Note: the PDK is modified. The flow below ran on ASAP7 with modified .lib files, in which the cells' delays, pin capacitances and power were randomly rescaled. The results are therefore not those of the original ASAP7. The other PDK files (.lef, .gds, wire RC) are unchanged.

File: src/rtl/bin2dec_pkg.sv
`default_nettype none
// ============================================================================
// Module  : bin2dec_pkg
// Purpose : Shared types, ASCII constants and the digit-count helper for the
//           bin2dec_stream binary-to-decimal ASCII streamer.
// Contents: state_t  - converter state encoding
//           ndig()   - decimal digits needed to print 2^data_w-1
//           ASCII_*  - character constants
// Revision: 1.0 - initial release
// ============================================================================
package bin2dec_pkg;

    typedef enum logic [1:0] {
        IDLE    = 2'd0,
        CONVERT = 2'd1,
        EMIT    = 2'd2,
        EOL     = 2'd3
    } state_t;

    localparam logic [7:0] ASCII_ZERO  = 8'h30;
    localparam logic [7:0] ASCII_MINUS = 8'h2D;
    localparam logic [7:0] ASCII_CR    = 8'h0D;
    localparam logic [7:0] ASCII_LF    = 8'h0A;

    // Digits of the largest unsigned value representable in data_w bits.
    function automatic int ndig(input int data_w);
        logic [63:0] v;
        int          n;
        v = (data_w >= 64) ? {64{1'b1}} : ((64'd1 << data_w) - 64'd1);
        n = 0;
        while (v != 64'd0) begin
            v = v / 64'd10;
            n++;
        end
        return (n < 1) ? 1 : n;
    endfunction

endpackage
`default_nettype wire

File: src/rtl/bin2dec_dabble_step.sv
`default_nettype none
// ============================================================================
// Module  : bin2dec_dabble_step
// Purpose : One combinational double-dabble iteration: every BCD nibble >= 5
//           gets +3, then the vector shifts left by one taking bit_i as LSB.
// Ports   : bcd_i [4*NDIG] - current packed BCD digits (digit 0 in LSBs)
//           bit_i          - next binary bit, MSB first
//           bcd_o [4*NDIG] - BCD after adjust and shift
// Revision: 1.0 - initial release
// ============================================================================
module bin2dec_dabble_step #(
    parameter int NDIG = 5
) (
    input  logic [4*NDIG-1:0] bcd_i,
    input  logic              bit_i,
    output logic [4*NDIG-1:0] bcd_o
);

    logic [4*NDIG-1:0] w_adj;
    // NDIG is sized for the full input range, so the bit shifted out of the
    // top digit is always zero and is intentionally discarded.
    logic              w_unused_msb;

    for (genvar g = 0; g < NDIG; g++) begin : g_digit
        assign w_adj[4*g +: 4] = (bcd_i[4*g +: 4] >= 4'd5) ? (bcd_i[4*g +: 4] + 4'd3)
                                                           : bcd_i[4*g +: 4];
    end

    assign w_unused_msb = w_adj[4*NDIG-1];
    assign bcd_o        = {w_adj[4*NDIG-2:0], bit_i};

endmodule
`default_nettype wire

File: src/rtl/bin2dec_stream.sv
`default_nettype none
// ============================================================================
// Module  : bin2dec_stream
// Purpose : Captures a DATA_W-bit word on start/ready, converts it to BCD one
//           bit per cycle, then streams ASCII decimal digits MSB first over a
//           valid/ready interface with a last flag.
// Ports   : clk, rst (sync, active-high)
//           start, hex_data[DATA_W], ready         - request side
//           ascii_data[8], valid, ascii_ready, last - character stream side
// Params  : DATA_W (4..64), SIGNED (leading '-'), LEAD_ZERO (zero padding)
// Options : define BIN2DEC_STREAM_EOL_EN to append CR LF after each number;
//           last then marks the LF instead of digit 0.
// Revision: 1.0 - initial release
// ============================================================================
module bin2dec_stream
    import bin2dec_pkg::*;
#(
    parameter int DATA_W    = 16,
    parameter int SIGNED    = 0,
    parameter int LEAD_ZERO = 0
) (
    input  logic              clk,
    input  logic              rst,
    input  logic              start,
    input  logic [DATA_W-1:0] hex_data,
    output logic              ready,
    output logic [7:0]        ascii_data,
    output logic              valid,
    input  logic              ascii_ready,
    output logic              last
);

    localparam int NDIG  = ndig(DATA_W);
    localparam int PTR_W = (NDIG > 1) ? $clog2(NDIG) : 1;
    localparam int CNT_W = $clog2(DATA_W + 1);

    state_t              state_q, state_d;
    logic [DATA_W-1:0]   mag_q, mag_d;
    logic [4*NDIG-1:0]   bcd_q, bcd_d;
    logic [CNT_W-1:0]    cnt_q, cnt_d;
    logic [PTR_W-1:0]    ptr_q, ptr_d;
    logic                sign_q, sign_d;   // '-' still owed to the sink
`ifdef BIN2DEC_STREAM_EOL_EN
    logic                lf_q, lf_d;       // 0: CR pending, 1: LF pending
`endif

    logic [4*NDIG-1:0]   w_bcd_step;
    logic [DATA_W-1:0]   w_mag_in;
    logic                w_neg_in;
    logic [PTR_W-1:0]    w_lz_ptr;
    logic [3:0]          w_nib;
    logic                w_xfer;

    bin2dec_dabble_step #(.NDIG(NDIG)) u_step (
        .bcd_i (bcd_q),
        .bit_i (mag_q[DATA_W-1]),
        .bcd_o (w_bcd_step)
    );

    // Negation in DATA_W bits maps the most negative value onto itself,
    // which read as unsigned is exactly its magnitude.
    assign w_neg_in = (SIGNED != 0) && hex_data[DATA_W-1];
    assign w_mag_in = w_neg_in ? -hex_data : hex_data;

    // Highest non-zero digit; stays at 0 for an all-zero value so a lone '0'
    // is still printed.
    always_comb begin
        w_lz_ptr = '0;
        for (int i = 0; i < NDIG; i++) begin
            if (bcd_q[4*i +: 4] != 4'd0) begin
                w_lz_ptr = PTR_W'(i);
            end
        end
    end

    assign w_nib  = bcd_q[{ptr_q, 2'b00} +: 4];
    assign w_xfer = valid && ascii_ready;

    // Outputs decode registered state only, so they hold steady under
    // backpressure without extra holding registers.
    always_comb begin
        ready      = (state_q == IDLE);
        valid      = (state_q == EMIT) || (state_q == EOL);
        ascii_data = 8'h00;
        last       = 1'b0;
        case (state_q)
            EMIT: begin
                if (sign_q) begin
                    ascii_data = ASCII_MINUS;
                end else begin
                    ascii_data = ASCII_ZERO + {4'h0, w_nib};
`ifndef BIN2DEC_STREAM_EOL_EN
                    last       = (ptr_q == '0);
`endif
                end
            end
`ifdef BIN2DEC_STREAM_EOL_EN
            EOL: begin
                ascii_data = lf_q ? ASCII_LF : ASCII_CR;
                last       = lf_q;
            end
`endif
            default: ;
        endcase
    end

    always_comb begin
        state_d = state_q;
        mag_d   = mag_q;
        bcd_d   = bcd_q;
        cnt_d   = cnt_q;
        ptr_d   = ptr_q;
        sign_d  = sign_q;
`ifdef BIN2DEC_STREAM_EOL_EN
        lf_d    = lf_q;
`endif
        case (state_q)
            IDLE: begin
                if (start) begin
                    mag_d   = w_mag_in;
                    sign_d  = w_neg_in;
                    bcd_d   = '0;
                    cnt_d   = CNT_W'(DATA_W);
                    state_d = CONVERT;
                end
            end
            CONVERT: begin
                if (cnt_q != '0) begin
                    mag_d = {mag_q[DATA_W-2:0], 1'b0};
                    bcd_d = w_bcd_step;
                    cnt_d = cnt_q - CNT_W'(1);
                end else begin
                    // Extra cycle: the digit pointer is set from the final
                    // BCD value before the first character is presented.
                    ptr_d   = (LEAD_ZERO != 0) ? PTR_W'(NDIG - 1) : w_lz_ptr;
                    state_d = EMIT;
                end
            end
            EMIT: begin
                if (w_xfer) begin
                    if (sign_q) begin
                        sign_d = 1'b0;
                    end else if (ptr_q == '0) begin
`ifdef BIN2DEC_STREAM_EOL_EN
                        lf_d    = 1'b0;
                        state_d = EOL;
`else
                        state_d = IDLE;
`endif
                    end else begin
                        ptr_d = ptr_q - PTR_W'(1);
                    end
                end
            end
`ifdef BIN2DEC_STREAM_EOL_EN
            EOL: begin
                if (w_xfer) begin
                    if (lf_q) begin
                        state_d = IDLE;
                    end else begin
                        lf_d = 1'b1;
                    end
                end
            end
`endif
            default: state_d = IDLE;
        endcase
    end

    always_ff @(posedge clk) begin
        if (rst) begin
            state_q <= IDLE;
            mag_q   <= '0;
            bcd_q   <= '0;
            cnt_q   <= '0;
            ptr_q   <= '0;
            sign_q  <= 1'b0;
`ifdef BIN2DEC_STREAM_EOL_EN
            lf_q    <= 1'b0;
`endif
        end else begin
            state_q <= state_d;
            mag_q   <= mag_d;
            bcd_q   <= bcd_d;
            cnt_q   <= cnt_d;
            ptr_q   <= ptr_d;
            sign_q  <= sign_d;
`ifdef BIN2DEC_STREAM_EOL_EN
            lf_q    <= lf_d;
`endif
        end
    end

endmodule
`default_nettype wire
File: config.mk
export PLATFORM = asap7
export DESIGN_NAME = bin2dec_stream
export DESIGN_NICKNAME = d
export VERILOG_FILES = /design/src/rtl/bin2dec_pkg.sv /design/src/rtl/bin2dec_dabble_step.sv /design/src/rtl/bin2dec_stream.sv
export SDC_FILE = /design/constraint.sdc
export NUM_CORES = 1
export LEC_CHECK = 0
export CORE_AREA = 1 1 11 11.2
export CORNER = TC
export DETAILED_ROUTE_END_ITERATION = 10
export DIE_AREA = 0 0 12 12.2
export DONT_BUFFER_PORTS = 1
export PLACE_DENSITY_LB_ADDON = 0.3
export SKIP_LAST_GASP = 1
export SYNTH_ARGS = -nofsm -noshare
export SYNTH_HDL_FRONTEND = slang
export SYNTH_HIERARCHICAL = 1
export SYNTH_MINIMUM_KEEP_SIZE = 0
export SYNTH_SLANG_ARGS = --single-unit
export TC_NLDM_LIB_FILES = /design/modified/asap7sc7p5t_AO_RVT_TT_nldm_211120.lib /design/modified/asap7sc7p5t_INVBUF_RVT_TT_nldm_220122.lib /design/modified/asap7sc7p5t_OA_RVT_TT_nldm_211120.lib /design/modified/asap7sc7p5t_SIMPLE_RVT_TT_nldm_211120.lib /design/modified/asap7sc7p5t_SEQ_RVT_TT_nldm_220123.lib
File: constraint.sdc
# times in ps, capacitances in fF
create_clock -name clk -period 259 [get_ports clk]
set_input_delay 12.95 -clock clk [delete_from_list [all_inputs] [get_ports clk]]
set_output_delay 12.95 -clock clk [all_outputs]
set_load 5 [all_outputs]
File: asap7_excerpts/config.mk
# From asap7/config.mk (excerpt)
# A value set with ?= is a default, which the design's own settings replace.
export DONT_USE_CELLS          = *x1p*_ASAP7* *xp*_ASAP7*
export DONT_USE_CELLS          += SDF* ICG*
export PLACE_DENSITY ?= 0.60
export MIN_ROUTING_LAYER       ?= M2
export MIN_CLK_ROUTING_LAYER   ?= M4
export MAX_ROUTING_LAYER       ?= M7
File: asap7_excerpts/tech.lef
# From asap7/lef/asap7_tech_1x_201209.lef (excerpt)
LAYER M1
  TYPE ROUTING ;
  DIRECTION VERTICAL ;
  PITCH 0.036 ;
  WIDTH 0.018 ;
END M1
LAYER M2
  TYPE ROUTING ;
  DIRECTION HORIZONTAL ;
  WIDTH 0.018 ;
  PITCH 0.045 0.036 ;
END M2
LAYER M3
  TYPE ROUTING ;
  DIRECTION VERTICAL ;
  PITCH 0.036 ;
  WIDTH 0.018 ;
END M3
LAYER M4
  TYPE ROUTING ;
  DIRECTION HORIZONTAL ;
  PITCH 0.048 ;
  WIDTH 0.024 ;
END M4
LAYER M5
  TYPE ROUTING ;
  DIRECTION VERTICAL ;
  PITCH 0.048 ;
  WIDTH 0.024 ;
END M5
LAYER M6
  TYPE ROUTING ;
  DIRECTION HORIZONTAL ;
  PITCH 0.064 ;
  WIDTH 0.032 ;
END M6
LAYER M7
  TYPE ROUTING ;
  DIRECTION VERTICAL ;
  PITCH 0.064 ;
  WIDTH 0.032 ;
  TYPE ROUTING ;
  DIRECTION VERTICAL ;
END M7
# From asap7/lef/asap7sc7p5t_28_R_1x_220121a.lef (excerpt)
SITE asap7sc7p5t
  CLASS CORE ;
  SIZE 0.054 BY 0.270 ;
END asap7sc7p5t
File: asap7_excerpts/setRC.tcl
# From asap7/setRC.tcl (excerpt)
# Resistance in kohm and capacitance in fF, per um of wire. Final timing uses extracted values instead.
set_layer_rc -layer M2 -resistance 4.62311E-02 -capacitance 1.84542E-01
set_layer_rc -layer M3 -resistance 3.63251E-02 -capacitance 1.53955E-01
set_layer_rc -layer M4 -resistance 2.03083E-02 -capacitance 1.89434E-01
set_layer_rc -layer M5 -resistance 1.93005E-02 -capacitance 1.71593E-01
set_layer_rc -layer M6 -resistance 1.18619E-02 -capacitance 1.76146E-01
set_layer_rc -layer M7 -resistance 1.25311E-02 -capacitance 1.47030E-01
set_wire_rc -signal -resistance 3.23151E-02 -capacitance 1.73323E-01
set_wire_rc -clock -resistance 5.13971E-02 -capacitance 1.44549E-01
File: asap7_excerpts/modified/cells.lib
/* Modified .lib (not the original ASAP7 values) */
/* Excerpt of the modified library that the flow read. It holds, for a selection of cell families,
   the type with the most instances after synthesis (run 1). Some cells of the worst setup path
   after synthesis (run 1) are included. Delay tables are given for some arcs of that path, cut to
   the rows and columns near its slews and loads. Of an arc's conditions, only those that set its
   delay on the path are kept. Further tables are examples, with their first few index points only.
   All files have the units and conditions of the first. Everything else is left out. */
/* /design/modified/asap7sc7p5t_AO_RVT_TT_nldm_211120.lib (modified) */
library (asap7sc7p5t_AO_RVT_TT_nldm_211120) {
  delay_model : table_lookup;
  capacitive_load_unit (1,ff);
  leakage_power_unit : "1pW";
  time_unit : "1ps";
  voltage_unit : "1V";
  nom_voltage : 0.7;
  lu_table_template (delay_template_7x7_x1) {
    variable_1 : input_net_transition;
    variable_2 : total_output_net_capacitance;
  }
  cell (AO21x1_ASAP7_75t_R) {
    area : 0.08748;
    leakage_power () {
      value : 60.6665;
    }
    pin (Y) {
      direction : output;
      function : "(A1 * A2) + (B)";
      timing () {
        related_pin : "A1";
        timing_sense : positive_unate;
        timing_type : combinational;
        cell_rise (delay_template_7x7_x1) {
          index_1 ("5, 10, 20");
          index_2 ("0.72, 1.44, 2.88");
          values ( \
            "15.9871, 19.1249, 24.8267", \
            "17.0494, 20.1857, 25.8823", \
            "19.0007, 22.1403, 27.8485" \
          );
        }
      }
    }
    pin (A1) {
      direction : input;
      capacitance : 0.717272;
      rise_capacitance : 0.717272;
      fall_capacitance : 0.706248;
    }
    pin (A2) {
      direction : input;
      capacitance : 0.735326;
      rise_capacitance : 0.735326;
      fall_capacitance : 0.734797;
    }
    pin (B) {
      direction : input;
      capacitance : 0.736251;
      rise_capacitance : 0.728218;
      fall_capacitance : 0.736251;
    }
  }
}
/* /design/modified/asap7sc7p5t_INVBUF_RVT_TT_nldm_220122.lib (modified) */
library (asap7sc7p5t_INVBUF_RVT_TT_nldm_211120) {
  lu_table_template (delay_template_7x7_x1) {
    variable_1 : input_net_transition;
    variable_2 : total_output_net_capacitance;
  }
  cell (BUFx2_ASAP7_75t_R) {
    area : 0.0729;
    leakage_power () {
      value : 99.591;
    }
    pin (Y) {
      direction : output;
      function : "A";
    }
    pin (A) {
      direction : input;
      capacitance : 0.470166;
      rise_capacitance : 0.470166;
      fall_capacitance : 0.470122;
    }
  }
  cell (BUFx3_ASAP7_75t_R) {
    area : 0.08748;
    pin (Y) {
      direction : output;
      function : "A";
      timing () {
        related_pin : "A";
        timing_sense : positive_unate;
        timing_type : combinational;
        cell_rise (delay_template_7x7_x1) {
          index_1 ("5, 10, 20, 40");
          index_2 ("5.76, 11.52");
          values ( \
            "15.375, 20.8881", \
            "16.6053, 22.1246", \
            "18.8727, 24.3328", \
            "22.6306, 28.1596" \
          );
        }
      }
    }
    pin (A) {
      direction : input;
      capacitance : 0.554039;
      rise_capacitance : 0.554039;
      fall_capacitance : 0.554018;
    }
  }
  cell (INVx1_ASAP7_75t_R) {
    area : 0.04374;
    leakage_power () {
      value : 30.1837;
    }
    pin (Y) {
      direction : output;
      function : "!A";
      timing () {
        related_pin : "A";
        timing_sense : negative_unate;
        timing_type : combinational;
        cell_rise (delay_template_7x7_x1) {
          index_1 ("5, 10, 20");
          index_2 ("0.72, 1.44, 2.88");
          values ( \
            "6.00922, 8.56189, 13.5507", \
            "7.56844, 10.1058, 15.0622", \
            "10.0861, 13.2837, 18.4132" \
          );
        }
      }
    }
    pin (A) {
      direction : input;
      capacitance : 0.781109;
      rise_capacitance : 0.781109;
      fall_capacitance : 0.780755;
    }
  }
}
/* /design/modified/asap7sc7p5t_OA_RVT_TT_nldm_211120.lib (modified) */
library (asap7sc7p5t_OA_RVT_TT_nldm_211120) {
  lu_table_template (delay_template_7x7_x1) {
    variable_1 : input_net_transition;
    variable_2 : total_output_net_capacitance;
  }
  power_lut_template (power_template_7x7_x1) {
    variable_1 : input_transition_time;
    variable_2 : total_output_net_capacitance;
  }
  cell (OA211x2_ASAP7_75t_R) {
    area : 0.11664;
    leakage_power () {
      value : 160.03;
    }
    pin (Y) {
      direction : output;
      function : "(A1 * B * C) + (A2 * B * C)";
      timing () {
        related_pin : "C";
        timing_sense : positive_unate;
        timing_type : combinational;
        when : "(A1 * A2 * B)";
        cell_fall (delay_template_7x7_x1) {
          index_1 ("10, 20, 40");
          index_2 ("2.88, 5.76, 11.52");
          values ( \
            "44.4355, 51.1332, 62.2383", \
            "48.0252, 54.6918, 65.905", \
            "55.9958, 62.7033, 73.931" \
          );
        }
      }
      internal_power () {
        related_pin : "C";
        when : "(!A1 * A2 * B)";
        rise_power (power_template_7x7_x1) {
          index_1 ("5, 10, 20");
          index_2 ("1.44, 2.88, 5.76");
          values ( \
            "0.151434, 0.156409, 0.162764", \
            "0.149848, 0.154934, 0.161726", \
            "0.148719, 0.153415, 0.159798" \
          );
        }
      }
    }
    pin (A1) {
      direction : input;
      capacitance : 0.580829;
      rise_capacitance : 0.574916;
      fall_capacitance : 0.580829;
    }
    pin (A2) {
      direction : input;
      capacitance : 0.615121;
      rise_capacitance : 0.614815;
      fall_capacitance : 0.615121;
    }
    pin (B) {
      direction : input;
      capacitance : 0.468636;
      rise_capacitance : 0.468636;
      fall_capacitance : 0.461183;
    }
    pin (C) {
      direction : input;
      capacitance : 0.4813;
      rise_capacitance : 0.4813;
      fall_capacitance : 0.471069;
    }
  }
}
/* /design/modified/asap7sc7p5t_SIMPLE_RVT_TT_nldm_211120.lib (modified) */
library (asap7sc7p5t_SIMPLE_RVT_TT_nldm_211120) {
  lu_table_template (delay_template_7x7_x1) {
    variable_1 : input_net_transition;
    variable_2 : total_output_net_capacitance;
  }
  power_lut_template (power_template_7x7_x1) {
    variable_1 : input_transition_time;
    variable_2 : total_output_net_capacitance;
  }
  cell (AND2x2_ASAP7_75t_R) {
    area : 0.08748;
    leakage_power () {
      value : 94.3652;
    }
    pin (Y) {
      direction : output;
      function : "(A * B)";
      timing () {
        related_pin : "A";
        timing_sense : positive_unate;
        timing_type : combinational;
        cell_rise (delay_template_7x7_x1) {
          index_1 ("5, 10");
          index_2 ("1.44, 2.88, 5.76");
          values ( \
            "18.6405, 22.0778, 28.0498", \
            "19.8025, 23.2294, 29.2244" \
          );
        }
      }
    }
    pin (A) {
      direction : input;
      capacitance : 0.478493;
      rise_capacitance : 0.478493;
      fall_capacitance : 0.465402;
    }
    pin (B) {
      direction : input;
      capacitance : 0.521059;
      rise_capacitance : 0.520765;
      fall_capacitance : 0.521059;
    }
  }
  cell (NAND2x1_ASAP7_75t_R) {
    area : 0.08748;
    leakage_power () {
      value : 46.5301;
    }
    pin (Y) {
      direction : output;
      function : "(!A) + (!B)";
      timing () {
        related_pin : "B";
        timing_sense : negative_unate;
        timing_type : combinational;
        cell_fall (delay_template_7x7_x1) {
          index_1 ("20, 40, 80");
          index_2 ("0.72, 1.44");
          values ( \
            "10.7266, 13.7642", \
            "13.5489, 17.7442", \
            "16.7802, 22.4573" \
          );
        }
      }
      internal_power () {
        related_pin : "B";
        rise_power (power_template_7x7_x1) {
          index_1 ("5, 10, 20");
          index_2 ("0.72, 1.44");
          values ( \
            "0.153177, 0.15927", \
            "0.147151, 0.151925", \
            "0.14119, 0.144822" \
          );
        }
      }
    }
    pin (A) {
      direction : input;
      capacitance : 1.14861;
      rise_capacitance : 1.14861;
      fall_capacitance : 1.10661;
    }
    pin (B) {
      direction : input;
      capacitance : 1.14878;
      rise_capacitance : 1.14706;
      fall_capacitance : 1.14878;
    }
  }
  cell (NOR2x1_ASAP7_75t_R) {
    area : 0.08748;
    leakage_power () {
      value : 74.6771;
    }
    pin (Y) {
      direction : output;
      function : "(!A * !B)";
      timing () {
        related_pin : "A";
        timing_sense : negative_unate;
        timing_type : combinational;
        cell_rise (delay_template_7x7_x1) {
          index_1 ("5, 10");
          index_2 ("0.72, 1.44, 2.88");
          values ( \
            "6.64724, 8.65669, 12.6153", \
            "7.72415, 9.74946, 13.7287" \
          );
        }
      }
    }
    pin (A) {
      direction : input;
      capacitance : 0.89121;
      rise_capacitance : 0.857731;
      fall_capacitance : 0.89121;
    }
    pin (B) {
      direction : input;
      capacitance : 0.90529;
      rise_capacitance : 0.90529;
      fall_capacitance : 0.903092;
    }
  }
  cell (OR3x1_ASAP7_75t_R) {
    area : 0.08748;
    leakage_power () {
      value : 103.726;
    }
    pin (Y) {
      direction : output;
      function : "(A) + (B) + (C)";
      timing () {
        related_pin : "C";
        timing_sense : positive_unate;
        timing_type : combinational;
        cell_fall (delay_template_7x7_x1) {
          index_1 ("5, 10, 20, 40");
          index_2 ("0.72, 1.44");
          values ( \
            "34.3915, 38.7889", \
            "35.761, 40.1851", \
            "38.3299, 42.7478", \
            "42.866, 47.3274" \
          );
        }
      }
    }
    pin (A) {
      direction : input;
      capacitance : 0.615169;
      rise_capacitance : 0.615169;
      fall_capacitance : 0.612988;
    }
    pin (B) {
      direction : input;
      capacitance : 0.575184;
      rise_capacitance : 0.563413;
      fall_capacitance : 0.575184;
    }
    pin (C) {
      direction : input;
      capacitance : 0.575482;
      rise_capacitance : 0.562612;
      fall_capacitance : 0.575482;
    }
  }
  cell (TIELOx1_ASAP7_75t_R) {
    area : 0.04374;
    leakage_power () {
      value : 0.894019;
    }
    pin (L) {
      direction : output;
      function : "0";
    }
  }
  cell (XOR2x2_ASAP7_75t_R) {
    area : 0.16038;
    leakage_power () {
      value : 232.116;
    }
    pin (Y) {
      direction : output;
      function : "(A * !B) + (!A * B)";
      timing () {
        related_pin : "A";
        timing_sense : positive_unate;
        timing_type : combinational;
        when : "!B";
        cell_rise (delay_template_7x7_x1) {
          index_1 ("5, 10, 20");
          index_2 ("1.44, 2.88");
          values ( \
            "22.8453, 26.7198", \
            "24.0417, 27.9135", \
            "26.26, 30.1138" \
          );
        }
      }
    }
    pin (A) {
      direction : input;
      capacitance : 1.105;
      rise_capacitance : 1.00698;
      fall_capacitance : 1.105;
    }
    pin (B) {
      direction : input;
      capacitance : 1.16644;
      rise_capacitance : 1.16644;
      fall_capacitance : 1.1572;
    }
  }
}
/* /design/modified/asap7sc7p5t_SEQ_RVT_TT_nldm_220123.lib (modified) */
library (asap7sc7p5t_SEQ_RVT_TT_nldm_220123) {
  lu_table_template (delay_template_7x7) {
    variable_1 : input_net_transition;
    variable_2 : total_output_net_capacitance;
  }
  power_lut_template (passive_power_template_7x1) {
    variable_1 : input_transition_time;
  }
  cell (DFFHQNx1_ASAP7_75t_R) {
    area : 0.2916;
    leakage_power () {
      value : 170.005;
    }
    pin (QN) {
      direction : output;
      function : "IQN";
      timing () {
        related_pin : "CLK";
        timing_sense : non_unate;
        timing_type : rising_edge;
        cell_rise (delay_template_7x7) {
          index_1 ("5, 10, 20");
          index_2 ("0.72, 1.44");
          values ( \
            "40.3216, 44.5123", \
            "41.8057, 46.0011", \
            "44.6079, 48.8045" \
          );
        }
      }
    }
    pin (CLK) {
      direction : input;
      capacitance : 0.427262;
      rise_capacitance : 0.42702;
      fall_capacitance : 0.427262;
      internal_power () {
        when : "(!D * !QN)";
        fall_power (passive_power_template_7x1) {
          index_1 ("5, 10");
          values ( \
            "0.321349, 0.319427" \
          );
        }
      }
    }
    pin (D) {
      direction : input;
      capacitance : 0.50294;
      rise_capacitance : 0.50294;
      fall_capacitance : 0.500135;
    }
    ff (IQN,IQNN) {
      clocked_on : "CLK";
      next_state : "!D";
    }
  }
}
# results with the modified .lib
# == The excerpt's cells in the synthesized netlist (run 1) ==
# synth_cells_by_type
cell,n,area_um2
INVx1,48,2.100
DFFHQNx1,46,13.414
OA211x2,35,4.082
NAND2x1,30,2.624
AO21x1,26,2.274
AND2x2,25,2.187
BUFx2,24,1.750
NOR2x1,23,2.012
BUFx3,6,0.525
OR3x1,5,0.437
XOR2x2,4,0.642
TIELOx1,1,0.044
types not in the excerpt (22),97,11.329
total,370,43.419

# == Cell delays on the worst setup path before layout (run 1) ==
# No wires, ideal clock.
# synth_launch
path_kind,register to output
launch_clk_at_ps,0.0
# synth_path_arcs
cell,arc,edges,input_slew_ps,load_cap_fF,cell_delay_ps
DFFHQNx1,CLK->QN,rise->rise,0.0,0.47,37.4
BUFx2,A->Y,rise->rise,13.3,2.43,15.6
BUFx3,A->Y,rise->rise,10.4,10.94,21.7
NAND2x1,B->Y,rise->fall,25.1,0.46,10.2
OA211x2,B->Y,fall->fall,11.5,0.58,36.3
OR3x1,C->Y,fall->fall,13.1,0.47,35.0
OA211x2,C->Y,fall->fall,12.9,5.00,50.4
# synth_capture
arrival_time_ps,206.6
t_required_ps,246.0
path_slack_ps,39.4

# results with the modified .lib
==> results of run 1 <==
[worst max-delay path, cell delays in order, from the launching register on]
cell,delay (ps)
DFFHQNx1,52
BUFx6f,19
NAND2x1,11
OA211x2,37
OR3x1,37
OA211x2,50
[cells by family after synthesis]
logic type	after synthesis
flops	46
compound gates	117
xor+xnor	5
simple gates	112
other cells	1
buf+inv	89
[stage by stage]
stage / TNS, ps / power [mW] / worst slack (ps)
floorplan: 0 / 0.292 / 39.4
global route: -26.3 / 0.419 / -7.43
finish: -1.17 / 0.402 / -1.17
global placement: 0 / 0.304 / 27.2
CTS: 0 / 0.404 / 0.715
detailed placement: 0 / 0.305 / 25.9
[synthesized netlist by cell type]
master,instances
AO21x2,4
AND4x1,6
AO22x1,20
BUFx6f,4
XNOR2x2,1
XOR2x2,4
AND3x1,17
BUFx2,24
BUFx4f,2
INVx3,1
NOR3x1,1
OA31x2,2
INVx2,4
TIELOx1,1
OR2x2,1
AO21x1,26
OR3x1,5
NAND3x1,2
OA21x2,12
AND5x2,1
AO32x1,3
AND2x2,25
OA211x2,35
OAI21x1,5
AOI211x1,1
OAI22x1,2
AOI21x1,6
DFFHQNx1,46
NOR2x1,23
BUFx3,6
AND5x1,1
INVx1,48
OA222x2,1
NAND2x1,30
[worst min-delay path by stage]
stage,slack [ps],startpoint,depth (start not counted),to
final,6,rst,4,cnt_q[4]
after global routing,2,rst,4,cnt_q[4]
after floorplan,27,rst,2,state_q[0]
after CTS,3,rst,4,cnt_q[4]
after detailed placement,10,rst,1,cnt_q[4]
after global placement,10,rst,1,state_q[0]
[per-layer routing]
layer / vias to the layer above / global-route usage / share of wire
M7: - / 0 / 0
M6: 0 / 0 / 0
M5: 0 / 0.0236 / 0.033
M4: 24 / 0.0155 / 0.060
M3: 134 / 0.125 / 0.48
M2: 1598 / 0.150 / 0.42
M1: 1252 / - / -
[state kept, by name, indices dropped and copies added, names as in the netlist]
register and flops:
bcd_q 20, ptr_q 3, mag_q 16, state_q 2, cnt_q 5
[repair_timing]
| action | 4_1_cts | 5_1_grt |
|---|---|---|
| endpoints found under the hold margin | 10 | 0 |
| hold buffers | 7 | 0 |
| pin swaps | 4 | 1 |
| resized for setup | 4 | 1 |
| endpoints found under the setup margin | 4 | 4 |
| setup buffers | 3 | 0 |
[where the power goes]
part | internal, mW | switching, mW | leakage, nW
Sequential | 0.134 | 0.0149 | 7.56
Clock | 0.0322 | 0.0638 | 0.727
Combinational | 0.0587 | 0.0990 | 25.1
[layout make-up]
cell class / instances / share of cell area
clock buffers: 7 / 0.0167
clock inverters: 1 / 0.00126
inverters: 53 / 0.0524
multi-input cells: 234 / 0.531
flip-flops and latches: 46 / 0.290
well taps: 74 / 0.0467
tie cells: 2 / 0.00189
repair buffers: 31 / 0.0603
==> qor.csv, run 1 <==
stage,metric,value,unit
cells_and_area,Finished Core Util,0.466,
critical_path,Crit. Startpoint,ptr_q[0],
route,vias,3008,
placed_design,hpwl dp,533,µm
floorplanning,core area,99.3,µm²
logic_synthesis,Yosys cell types,34,
global_routing,vias in the first global route,2735,
timing,worst-margin pin slew,69.0,ps
clocking,"Reg clk slew, reported paths",28,ps
logic_synthesis,Simple-Gate Fraction of Synth Area,0.238,
route,DR DRC count,0,
floorplanning,Die Footprint,146,µm²
floorplanning,row cnt,37,
timing,setup repair after global routing missed its margin,yes,
placed_design,routability cong.,0.540,
logic_synthesis,synthesized area per cell,0.117,µm²
pwr,maximum resistive drop on vdd,0.00427,V
clocking,CTS tree,done,
logic_synthesis,largest family of logic cells by synthesized area,compound AO/OA/AOI/OAI gates,
cells_and_area,fin cells,448,
logic_synthesis,Adder-Cell Fraction of Synth Area,0,
route,post-route ant nets,0,
floorplanning,num ports,31,
critical_path,Worst R2R Setup Slack,25,ps
outcome,status,"finished, violations left",
cells_and_area,Storage cell area,13.4,µm²
logic_synthesis,Ys Warns,33,
clocking,clk root buf,BUFx2,
floorplanning,Die X,12,µm
cells_and_area,fin nets,393,
cells_and_area,antenna cells,0,
timing,Hold Fails Final Rpt,0,
timing,Period minus WS final,260,ps
logic_synthesis,Syn Std Cell Area,43.4,µm²
critical_path,Worst Path Arrival,247,ps
critical_path,Critical Path End,ascii_data[3],
logic_synthesis,top-area cell type share of the netlist area,0.309,
clocking,Clock Path Buffers,2,
route,Detail Route M4 WL,46,µm
critical_path,FF-to-FF Start,cnt_q[1],
critical_path,reg2reg path depth,5,
critical_path,CP Max Fanout,14,
cells_and_area,Filler Cell Count,499,
pwr,leakage power,33.4,nW
timing,Worst slew margin,0.784,
cells_and_area,most common library cell in the layout ignoring fill and taps,INVx1,
route,WL final,764,µm
logic_synthesis,Synth area leader,DFFHQNx1,
route,drt first pass iters,3,
logic_synthesis,post-synthesis xor/xnor area fraction,0.0185,
timing,Final setup viols,1,
placed_design,number of I/O port buffers,0,
critical_path,CP required,246,ps
clocking,TritonCTS buffer count,5,
timing,setup ws final,-1.17,ps
timing,Hold WS,5.67,ps
cells_and_area,multi-input logic area,24.5,µm²
cells_and_area,Layout area overhead,6.45,%
cells_and_area,final instance area,46.2,µm²
cells_and_area,share of cells above drive strength 1,0.353,
route,Vias per Instance,6.71,
floorplanning,initial core utilization,0.437,
timing,Fmax,3840,MHz
critical_path,Setup crit end kind,primary output,
global_routing,first-pass GRT wire length,1.25,mm
critical_path,Reg-to-Reg End,cnt_q[2],
outcome,failing checks,negative setup slack,
logic_synthesis,Synth Instances,370,
cells_and_area,most frequent cells in the layout,"47 x INVx1, 46 x DFFHQNx1, 35 x OA211x2",
placed_design,# placed instances,430,
logic_synthesis,dominant cells by area after synthesis,"DFFHQNx1 31%, OA211x2 9.4%, AO22x1 6.0%",
placed_design,post-placement cell area,44.5,µm²
pwr,power density cells,8700,nW/µm²
timing,Final Skew,3.48,ps
clocking,CTS sink cnt,46,
global_routing,largest net degree at the start of global routing,42,
job,max-cap violation count,0,
route,M2 Routed Length,324,µm
route,wire per inst,1.71,µm
critical_path,Setup CP Type,reg2out,
logic_synthesis,sequential share of the synthesized area,0.309,
logic_synthesis,Synth Register Bits,46,
route,M3 WL,368,µm
min_path,Hold WC Path Type,in2reg,
global_routing,gr usage total,0.0644,
timing,fin crit share,1.00,
global_routing,GR Overflow Total,0,
timing,"Slew Viols, Final",0,
critical_path,Setup crit start kind,flop,
clocking,CTS HTree Levels,2,
logic_synthesis,compound-gate portion of the synthesized area,0.307,
floorplanning,DIE HEIGHT,12.2,µm
route,Iteration-0 DRC Markers,94,
clocking,worst skew pair latency,38,ps
(Power assumes the default switching activity.)
==> inputs of run 2 (changes only) <==
==> constraint.sdc (replaced) <==
# times in ps, capacitances in fF
create_clock -name clk -period 259 [get_ports clk]
set_input_delay 77.7 -clock clk [delete_from_list [all_inputs] [get_ports clk]]
set_output_delay 77.7 -clock clk [all_outputs]
set_load 5 [all_outputs]
# results with the modified .lib
==> run 2 against run 1 <==
The flow still finishes with violations (negative setup slack); routed wire length decreased by 3.0%; clock power down 5.0%; cell count rose by 0.67%; maximum frequency fell by 19%; first-iteration DRC count down 32%; largest cell class unchanged; largest power group unchanged.
==> qor.csv, run 2 (synthesized netlist as in run 1, its figures left out) <==
stage,metric,value,unit,change
cells_and_area,Storage cell area,13.4,µm²,unchanged
global_routing,vias in the first global route,2722,,was 2735
placed_design,number of I/O port buffers,0,,unchanged
cells_and_area,most frequent cells in the layout,"47 x INVx1, 46 x DFFHQNx1, 35 x OA211x2",,unchanged
job,max-cap violation count,0,,unchanged
route,DR DRC count,0,,unchanged
clocking,worst skew pair latency,39,ps,was 38 ps
clocking,post-CTS setup buffers,0,,was 3
floorplanning,num ports,31,,unchanged
critical_path,Setup CP Type,reg2out,,unchanged
clocking,Clock Path Buffers,2,,unchanged
critical_path,Setup crit start kind,flop,,unchanged
global_routing,largest net degree at the start of global routing,44,,was 42
min_path,WHS Path Cells,1,,was 4
cells_and_area,Filler Cell Count,499,,unchanged
timing,fin crit share,1.24,,was 1.00
cells_and_area,most flop-heavy register,bcd_q,,unchanged
critical_path,Worst Path Arrival,244,ps,was 247 ps
critical_path,Worst R2R Setup Slack,24,ps,was 25 ps
timing,Hold Fails Final Rpt,0,,unchanged
critical_path,most used cell along the critical path,OA211x2,,unchanged
cells_and_area,Layout area overhead,7.29,%,was 6.45%
route,drt first pass iters,3,,unchanged
placed_design,# placed instances,443,,was 430
floorplanning,core area,99.3,µm²,unchanged
cells_and_area,fin nets,396,,was 393
clocking,CTS sink cnt,46,,unchanged
global_routing,GR Overflow Total,0,,unchanged
clocking,CTS HTree Levels,2,,unchanged
timing,Fmax,3110,MHz,was 3840 MHz
route,M3 WL,354,µm,was 368 µm
clocking,"Reg clk slew, reported paths",31,ps,was 28 ps
route,wire per inst,1.64,µm,was 1.71 µm
critical_path,reg2reg path depth,6,,was 5
timing,Final setup viols,4,,was 1
clocking,CTS tree,done,,unchanged
route,post-route ant nets,0,,unchanged
floorplanning,Die Footprint,146,µm²,unchanged
route,Iteration-0 DRC Markers,64,,was 94
timing,Worst slew margin,0.675,,was 0.784
cells_and_area,most common library cell in the layout ignoring fill and taps,INVx1,,unchanged
outcome,failing checks,negative setup slack,,unchanged
clocking,post-CTS sizing,0,,was 4
route,vias,2984,,was 3008
route,WL final,741,µm,was 764 µm
pwr,"Power, Total",0.393,mW,was 0.402 mW
min_path,Hold WC Path Type,in2reg,,unchanged
outcome,status,"finished, violations left",,unchanged
clocking,cts hold-fix bufs,0,,was 7
timing,Period minus WS final,321,ps,was 260 ps
timing,Final Skew,4.94,ps,was 3.48 ps
critical_path,CP Cell Sequence,BUFx6f > NAND2x1 > OA211x2 > OR3x1 > OA211x2,,unchanged
pwr,maximum resistive drop on vdd,0.00335,V,was 0.00427 V
global_routing,first-pass GRT wire length,1.26,mm,was 1.25 mm
cells_and_area,antenna cells,0,,unchanged
cells_and_area,fin cells,451,,was 448
floorplanning,DIE HEIGHT,12.2,µm,unchanged
route,Detail Route M4 WL,44,µm,was 46 µm
placed_design,routability cong.,0.535,,was 0.540
route,Vias per Instance,6.62,,was 6.71
critical_path,Setup crit end kind,primary output,,unchanged
floorplanning,initial core utilization,0.437,,unchanged
cells_and_area,Largest regs,"bcd_q: 20 flops, mag_q: 16 flops, cnt_q: 5 flops",,unchanged
clocking,TritonCTS buffer count,5,,unchanged
floorplanning,row cnt,37,,unchanged
route,M2 Routed Length,317,µm,was 324 µm
route,max layer used,M5,,unchanged
timing,setup ws final,-62.5,ps,was -1.17 ps
timing,Setup TNS,-247,ps,was -1.17 ps
timing,"Slew Viols, Final",0,,unchanged
pwr,leakage power,34.5,nW,was 33.4 nW
critical_path,CP peak stage delay,52,ps,about the same
clocking,clk root buf,BUFx2,,unchanged
timing,setup repair after global routing missed its margin,yes,,unchanged
pwr,power density cells,8440,nW/µm²,was 8700 nW/µm²
timing,worst-margin pin slew,104,ps,was 69.0 ps
global_routing,gr usage total,0.0642,,was 0.0644
critical_path,CP Max Fanout,14,,unchanged
placed_design,hpwl dp,534,µm,was 533 µm
cells_and_area,multi-input logic area,24.5,µm²,unchanged
floorplanning,Die X,12,µm,unchanged
cells_and_area,share of cells above drive strength 1,0.358,,was 0.353
critical_path,"Slowest-stage cell, CP",DFFHQNx1,,unchanged
critical_path,CP required,181,ps,was 246 ps
cells_and_area,number of flip-flops in the largest register,20,,unchanged
run 2: cell types whose count changed in the layout (fill, tap and decap cells not counted), sizes merged:
| cell | delta |
|---|---|
| INV | +1 |
| BUF | +2 |
run 2: final cells by class:
cell class                      instances  share of cell area
Clock inverter                          2             0.00313
Sequential cell                        46               0.288
Clock buffer                            6              0.0122
Timing Repair Buffer                   34              0.0701
Tap cell                               74              0.0463
Inverter                               53              0.0520
Multi-Input combinational cell        234               0.526
Tie cell                                2             0.00188
run 2: stage by stage:
step	setup slack [ps]	hold WS, ps	area [µm²]	util
after floorplan	-12.4	60.9	43.7	-
after global placement	-15.8	61.7	45.9	0.462
after detailed placement	-16.3	62.4	45.9	0.462
after CTS	-63.5	28.2	46.6	0.469
after global routing	-72.0	25.6	46.6	0.469
final	-62.5	29.7	46.6	0.469
run 2: report_power, final:
part / switching (mW) / internal, mW / leakage, nW
combinational: 0.0951 / 0.0571 / 26.4
sequential: 0.0160 / 0.134 / 7.56
clock: 0.0669 / 0.0243 / 0.564
run 2: final timing paths:
path,endpoint,startpoint
worst max register to register,mag_q[5],state_q[1]
worst min register to register,cnt_q[4],cnt_q[4]
worst max-delay path,ascii_data[0],ptr_q[0]
worst min-delay path,cnt_q[4],rst
run 2: routing by layer:
layer,global-route usage,vias to the layer above
M1,-,1258
M5,0.0214,0
M7,0,-
M6,0,0
M2,0.155,1590
M3,0.121,115
M4,0.0168,21
run 2: worst max-delay path: cells and delay by family, from the launching register on:
family / cells / cell delay (ps)
buffers and inverters: 1 / 19
flip-flops: 1 / 52
AND/OR/NAND/NOR: 2 / 46
AO/OA/AOI/OAI: 2 / 86
==> inputs of run 3 (changes only) <==
--- a/config.mk
+++ b/config.mk
@@ -11,6 +11,7 @@
 export DIE_AREA = 0 0 12 12.2
 export DONT_BUFFER_PORTS = 1
 export PLACE_DENSITY_LB_ADDON = 0.3
+export RECOVER_POWER = 50
 export SKIP_LAST_GASP = 1
 export SYNTH_ARGS = -nofsm -noshare
 export SYNTH_HDL_FRONTEND = slang
# results with the modified .lib
==> run 3 against run 2 <==
The flow still finishes with violations (negative setup slack); clock power is essentially flat; routed wire length shrank 0.54%; clock-buffer cell count is the same; worst setup slack gained 0.21 ps; power shrank 1.0%; combinational power is essentially flat; via count is essentially flat; die area is the same; cell count is the same; sequential power is essentially flat; critical path type unchanged; largest power group is now sequential cells.
==> qor.csv, run 3 (synthesized netlist as in run 1, its figures left out) <==
stage,metric,value,unit,change
pwr,power density cells,8410,nW/µm²,was 8440 nW/µm²
floorplanning,Die X,12,µm,unchanged
global_routing,first-pass GRT wire length,1.26,mm,unchanged
critical_path,most used cell along the critical path,OA211x2,,unchanged
job,max-cap violation count,0,,unchanged
critical_path,CP required,181,ps,about the same
pwr,combinational share of power,0.383,,was 0.387
clocking,Clock Path Buffers,2,,unchanged
critical_path,CP Max Fanout,14,,unchanged
route,DR DRC count,0,,unchanged
route,drt first pass iters,4,,was 3
pwr,Net Switching,0.177,mW,was 0.178 mW
critical_path,CP peak stage delay,52,ps,about the same
placed_design,number of I/O port buffers,0,,unchanged
global_routing,gr usage total,0.0642,,unchanged
cells_and_area,final instance area,46.2,µm²,was 46.6 µm²
critical_path,Setup CP Type,reg2out,,unchanged
cells_and_area,Largest regs,"bcd_q: 20 flops, mag_q: 16 flops, cnt_q: 5 flops",,unchanged
min_path,WHS Path Cells,1,,unchanged
cells_and_area,share of cells above drive strength 1,0.353,,was 0.358
floorplanning,num ports,31,,unchanged
cells_and_area,Finished Core Util,0.466,,was 0.469
timing,Period minus WS final,321,ps,about the same
timing,Worst slew margin,0.672,,was 0.675
placed_design,routability cong.,0.535,,unchanged
cells_and_area,number of flip-flops in the largest register,20,,unchanged
route,wire per inst,1.63,µm,was 1.64 µm
timing,setup ws final,-62.3,ps,was -62.5 ps
pwr,Flop pwr share,0.383,,was 0.381
min_path,hold path start,rst,,unchanged
timing,Hold Fails Final Rpt,0,,unchanged
route,Iteration-0 DRC Markers,62,,was 64
floorplanning,Die Footprint,146,µm²,unchanged
clocking,worst skew pair latency,38,ps,was 39 ps
timing,setup repair after global routing missed its margin,yes,,unchanged
route,vias,2983,,was 2984
min_path,Hold WC Path Type,in2reg,,unchanged
outcome,failing checks,negative setup slack,,unchanged
outcome,status,"finished, violations left",,unchanged
timing,worst-margin pin slew,105,ps,was 104 ps
critical_path,Reg-to-Reg End,cnt_q[3],,was mag_q[5]
pwr,"Power, Total",0.389,mW,was 0.393 mW
min_path,hold path endpoint,cnt_q[4],,unchanged
global_routing,GR Overflow Total,0,,unchanged
cells_and_area,most flop-heavy register,bcd_q,,unchanged
route,post-route ant nets,0,,unchanged
floorplanning,initial core utilization,0.437,,unchanged
cells_and_area,fin nets,396,,unchanged
critical_path,Worst Path Arrival,244,ps,about the same
clocking,post-CTS setup buffers,0,,unchanged
clocking,"Reg clk slew, reported paths",30,ps,was 31 ps
timing,Final setup viols,5,,was 4
critical_path,Worst R2R Setup Slack,-2,ps,was 24 ps
critical_path,reg2reg path depth,5,,was 6
clocking,CTS tree,done,,unchanged
critical_path,"Slowest-stage cell, CP",DFFHQNx1,,unchanged
pwr,maximum resistive drop on vdd,0.00334,V,was 0.00335 V
global_routing,largest net degree at the start of global routing,44,,unchanged
clocking,cts hold-fix bufs,0,,unchanged
clocking,CTS HTree Levels,2,,unchanged
timing,fin crit share,1.24,,about the same
cells_and_area,Layout area overhead,6.48,%,was 7.29%
floorplanning,DIE HEIGHT,12.2,µm,unchanged
critical_path,Setup crit start kind,flop,,unchanged
cells_and_area,most frequent cells in the layout,"48 x INVx1, 46 x DFFHQNx1, 35 x OA211x2",,"was 47 x INVx1, 46 x DFFHQNx1, 35 x OA211x2"
route,WL final,737,µm,was 741 µm
global_routing,vias in the first global route,2722,,unchanged
clocking,clk root buf,BUFx2,,unchanged
pwr,Clock power frac,0.234,,was 0.232
critical_path,CP Cell Sequence,BUFx6f > NAND2x1 > OA211x2 > OR3x1 > OA211x2,,unchanged
placed_design,hpwl dp,534,µm,unchanged
timing,"Slew Viols, Final",0,,unchanged
critical_path,FF-to-FF Start,cnt_q[1],,was state_q[1]
critical_path,Setup crit end kind,primary output,,unchanged
cells_and_area,antenna cells,0,,unchanged
clocking,TritonCTS buffer count,5,,unchanged
clocking,CTS sink cnt,46,,unchanged
pwr,switching share of power,0.454,,was 0.453
floorplanning,core area,99.3,µm²,unchanged
timing,Final Skew,4.13,ps,was 4.94 ps
pwr,leakage power,34.2,nW,was 34.5 nW
cells_and_area,most common library cell in the layout ignoring fill and taps,INVx1,,unchanged
timing,Fmax,3110,MHz,about the same
placed_design,post-placement cell area,45.9,µm²,unchanged
floorplanning,row cnt,37,,unchanged
route,Vias per Instance,6.61,,was 6.62
clocking,post-CTS sizing,0,,unchanged
pwr,Int Pwr,0.212,mW,was 0.215 mW
## run 3: cell types whose count changed in the layout (fill, tap and decap cells not counted)
cell / previous run / this run
INVx2: 6 / 5
AND5x2: 1 / 0
BUFx2: 5 / 8
INVx1: 47 / 48
AND5x1: 1 / 2
BUFx3: 29 / 28
BUFx6f: 5 / 3
## run 3: metal layers
metal | global-route usage | vias to the layer above | routed length (µm)
M5 | 0.0214 | 0 | 25
M1 | - | 1258 | -
M2 | 0.155 | 1585 | 318
M3 | 0.121 | 113 | 350
M7 | 0 | - | 0
M4 | 0.0168 | 27 | 42
M6 | 0 | 0 | 0
## run 3: stage by stage
| step | hold slack [ps] | cells | setup WS, ps | TNS, ps |
|---|---|---|---|---|
| after floorplan | 60.9 | 371 | -12.4 | -49.6 |
| after CTS | 28.2 | 451 | -63.5 | -248 |
| after detailed placement | 62.4 | 443 | -16.3 | -59.9 |
| after global placement | 61.7 | 443 | -15.8 | -59.4 |
| final | 30.1 | 451 | -62.3 | -248 |
| after global routing | 25.6 | 451 | -72.0 | -329 |
## run 3: worst max-delay path: cells and delay by family (launching register included)
family                 cells  cell delay, ps
and+or+nand+nor            2              46
buffers and inverters      1              19
AOI/OAI and AO/OA          2              86
DFF                        1              52
## run 3: worst max path at each step
stage | slack, ps | endpoint | depth (start not counted) | from
detailed placement | -16 | ascii_data[0] | 5 | ptr_q[0]
finish | -62 | ascii_data[0] | 5 | ptr_q[0]
global route | -72 | ascii_data[0] | 5 | ptr_q[0]
CTS | -63 | ascii_data[0] | 5 | ptr_q[0]
global placement | -16 | ascii_data[0] | 5 | ptr_q[0]
floorplan | -12 | ascii_data[0] | 6 | ptr_q[0]
## run 3: final cells by class
class / count / area (µm²)
Tie cell: 2 / 0.0875
Sequential cell: 46 / 13.4
Tap cell: 74 / 2.16
Clock inverter: 2 / 0.146
Inverter: 53 / 2.41
Multi-Input combinational cell: 234 / 24.3
Fill cell: 502 / 53.0
Timing Repair Buffer: 34 / 3.11
Clock buffer: 6 / 0.569
## run 3: power groups by stage
stage	registers (mW)	clock network, mW	logic [mW]
after floorplan	0.152	0	0.142
after global placement	0.155	0	0.151
after detailed placement	0.155	0	0.152
after CTS	0.150	0.0929	0.153
after global routing	0.150	0.0998	0.158
final	0.149	0.0910	0.149
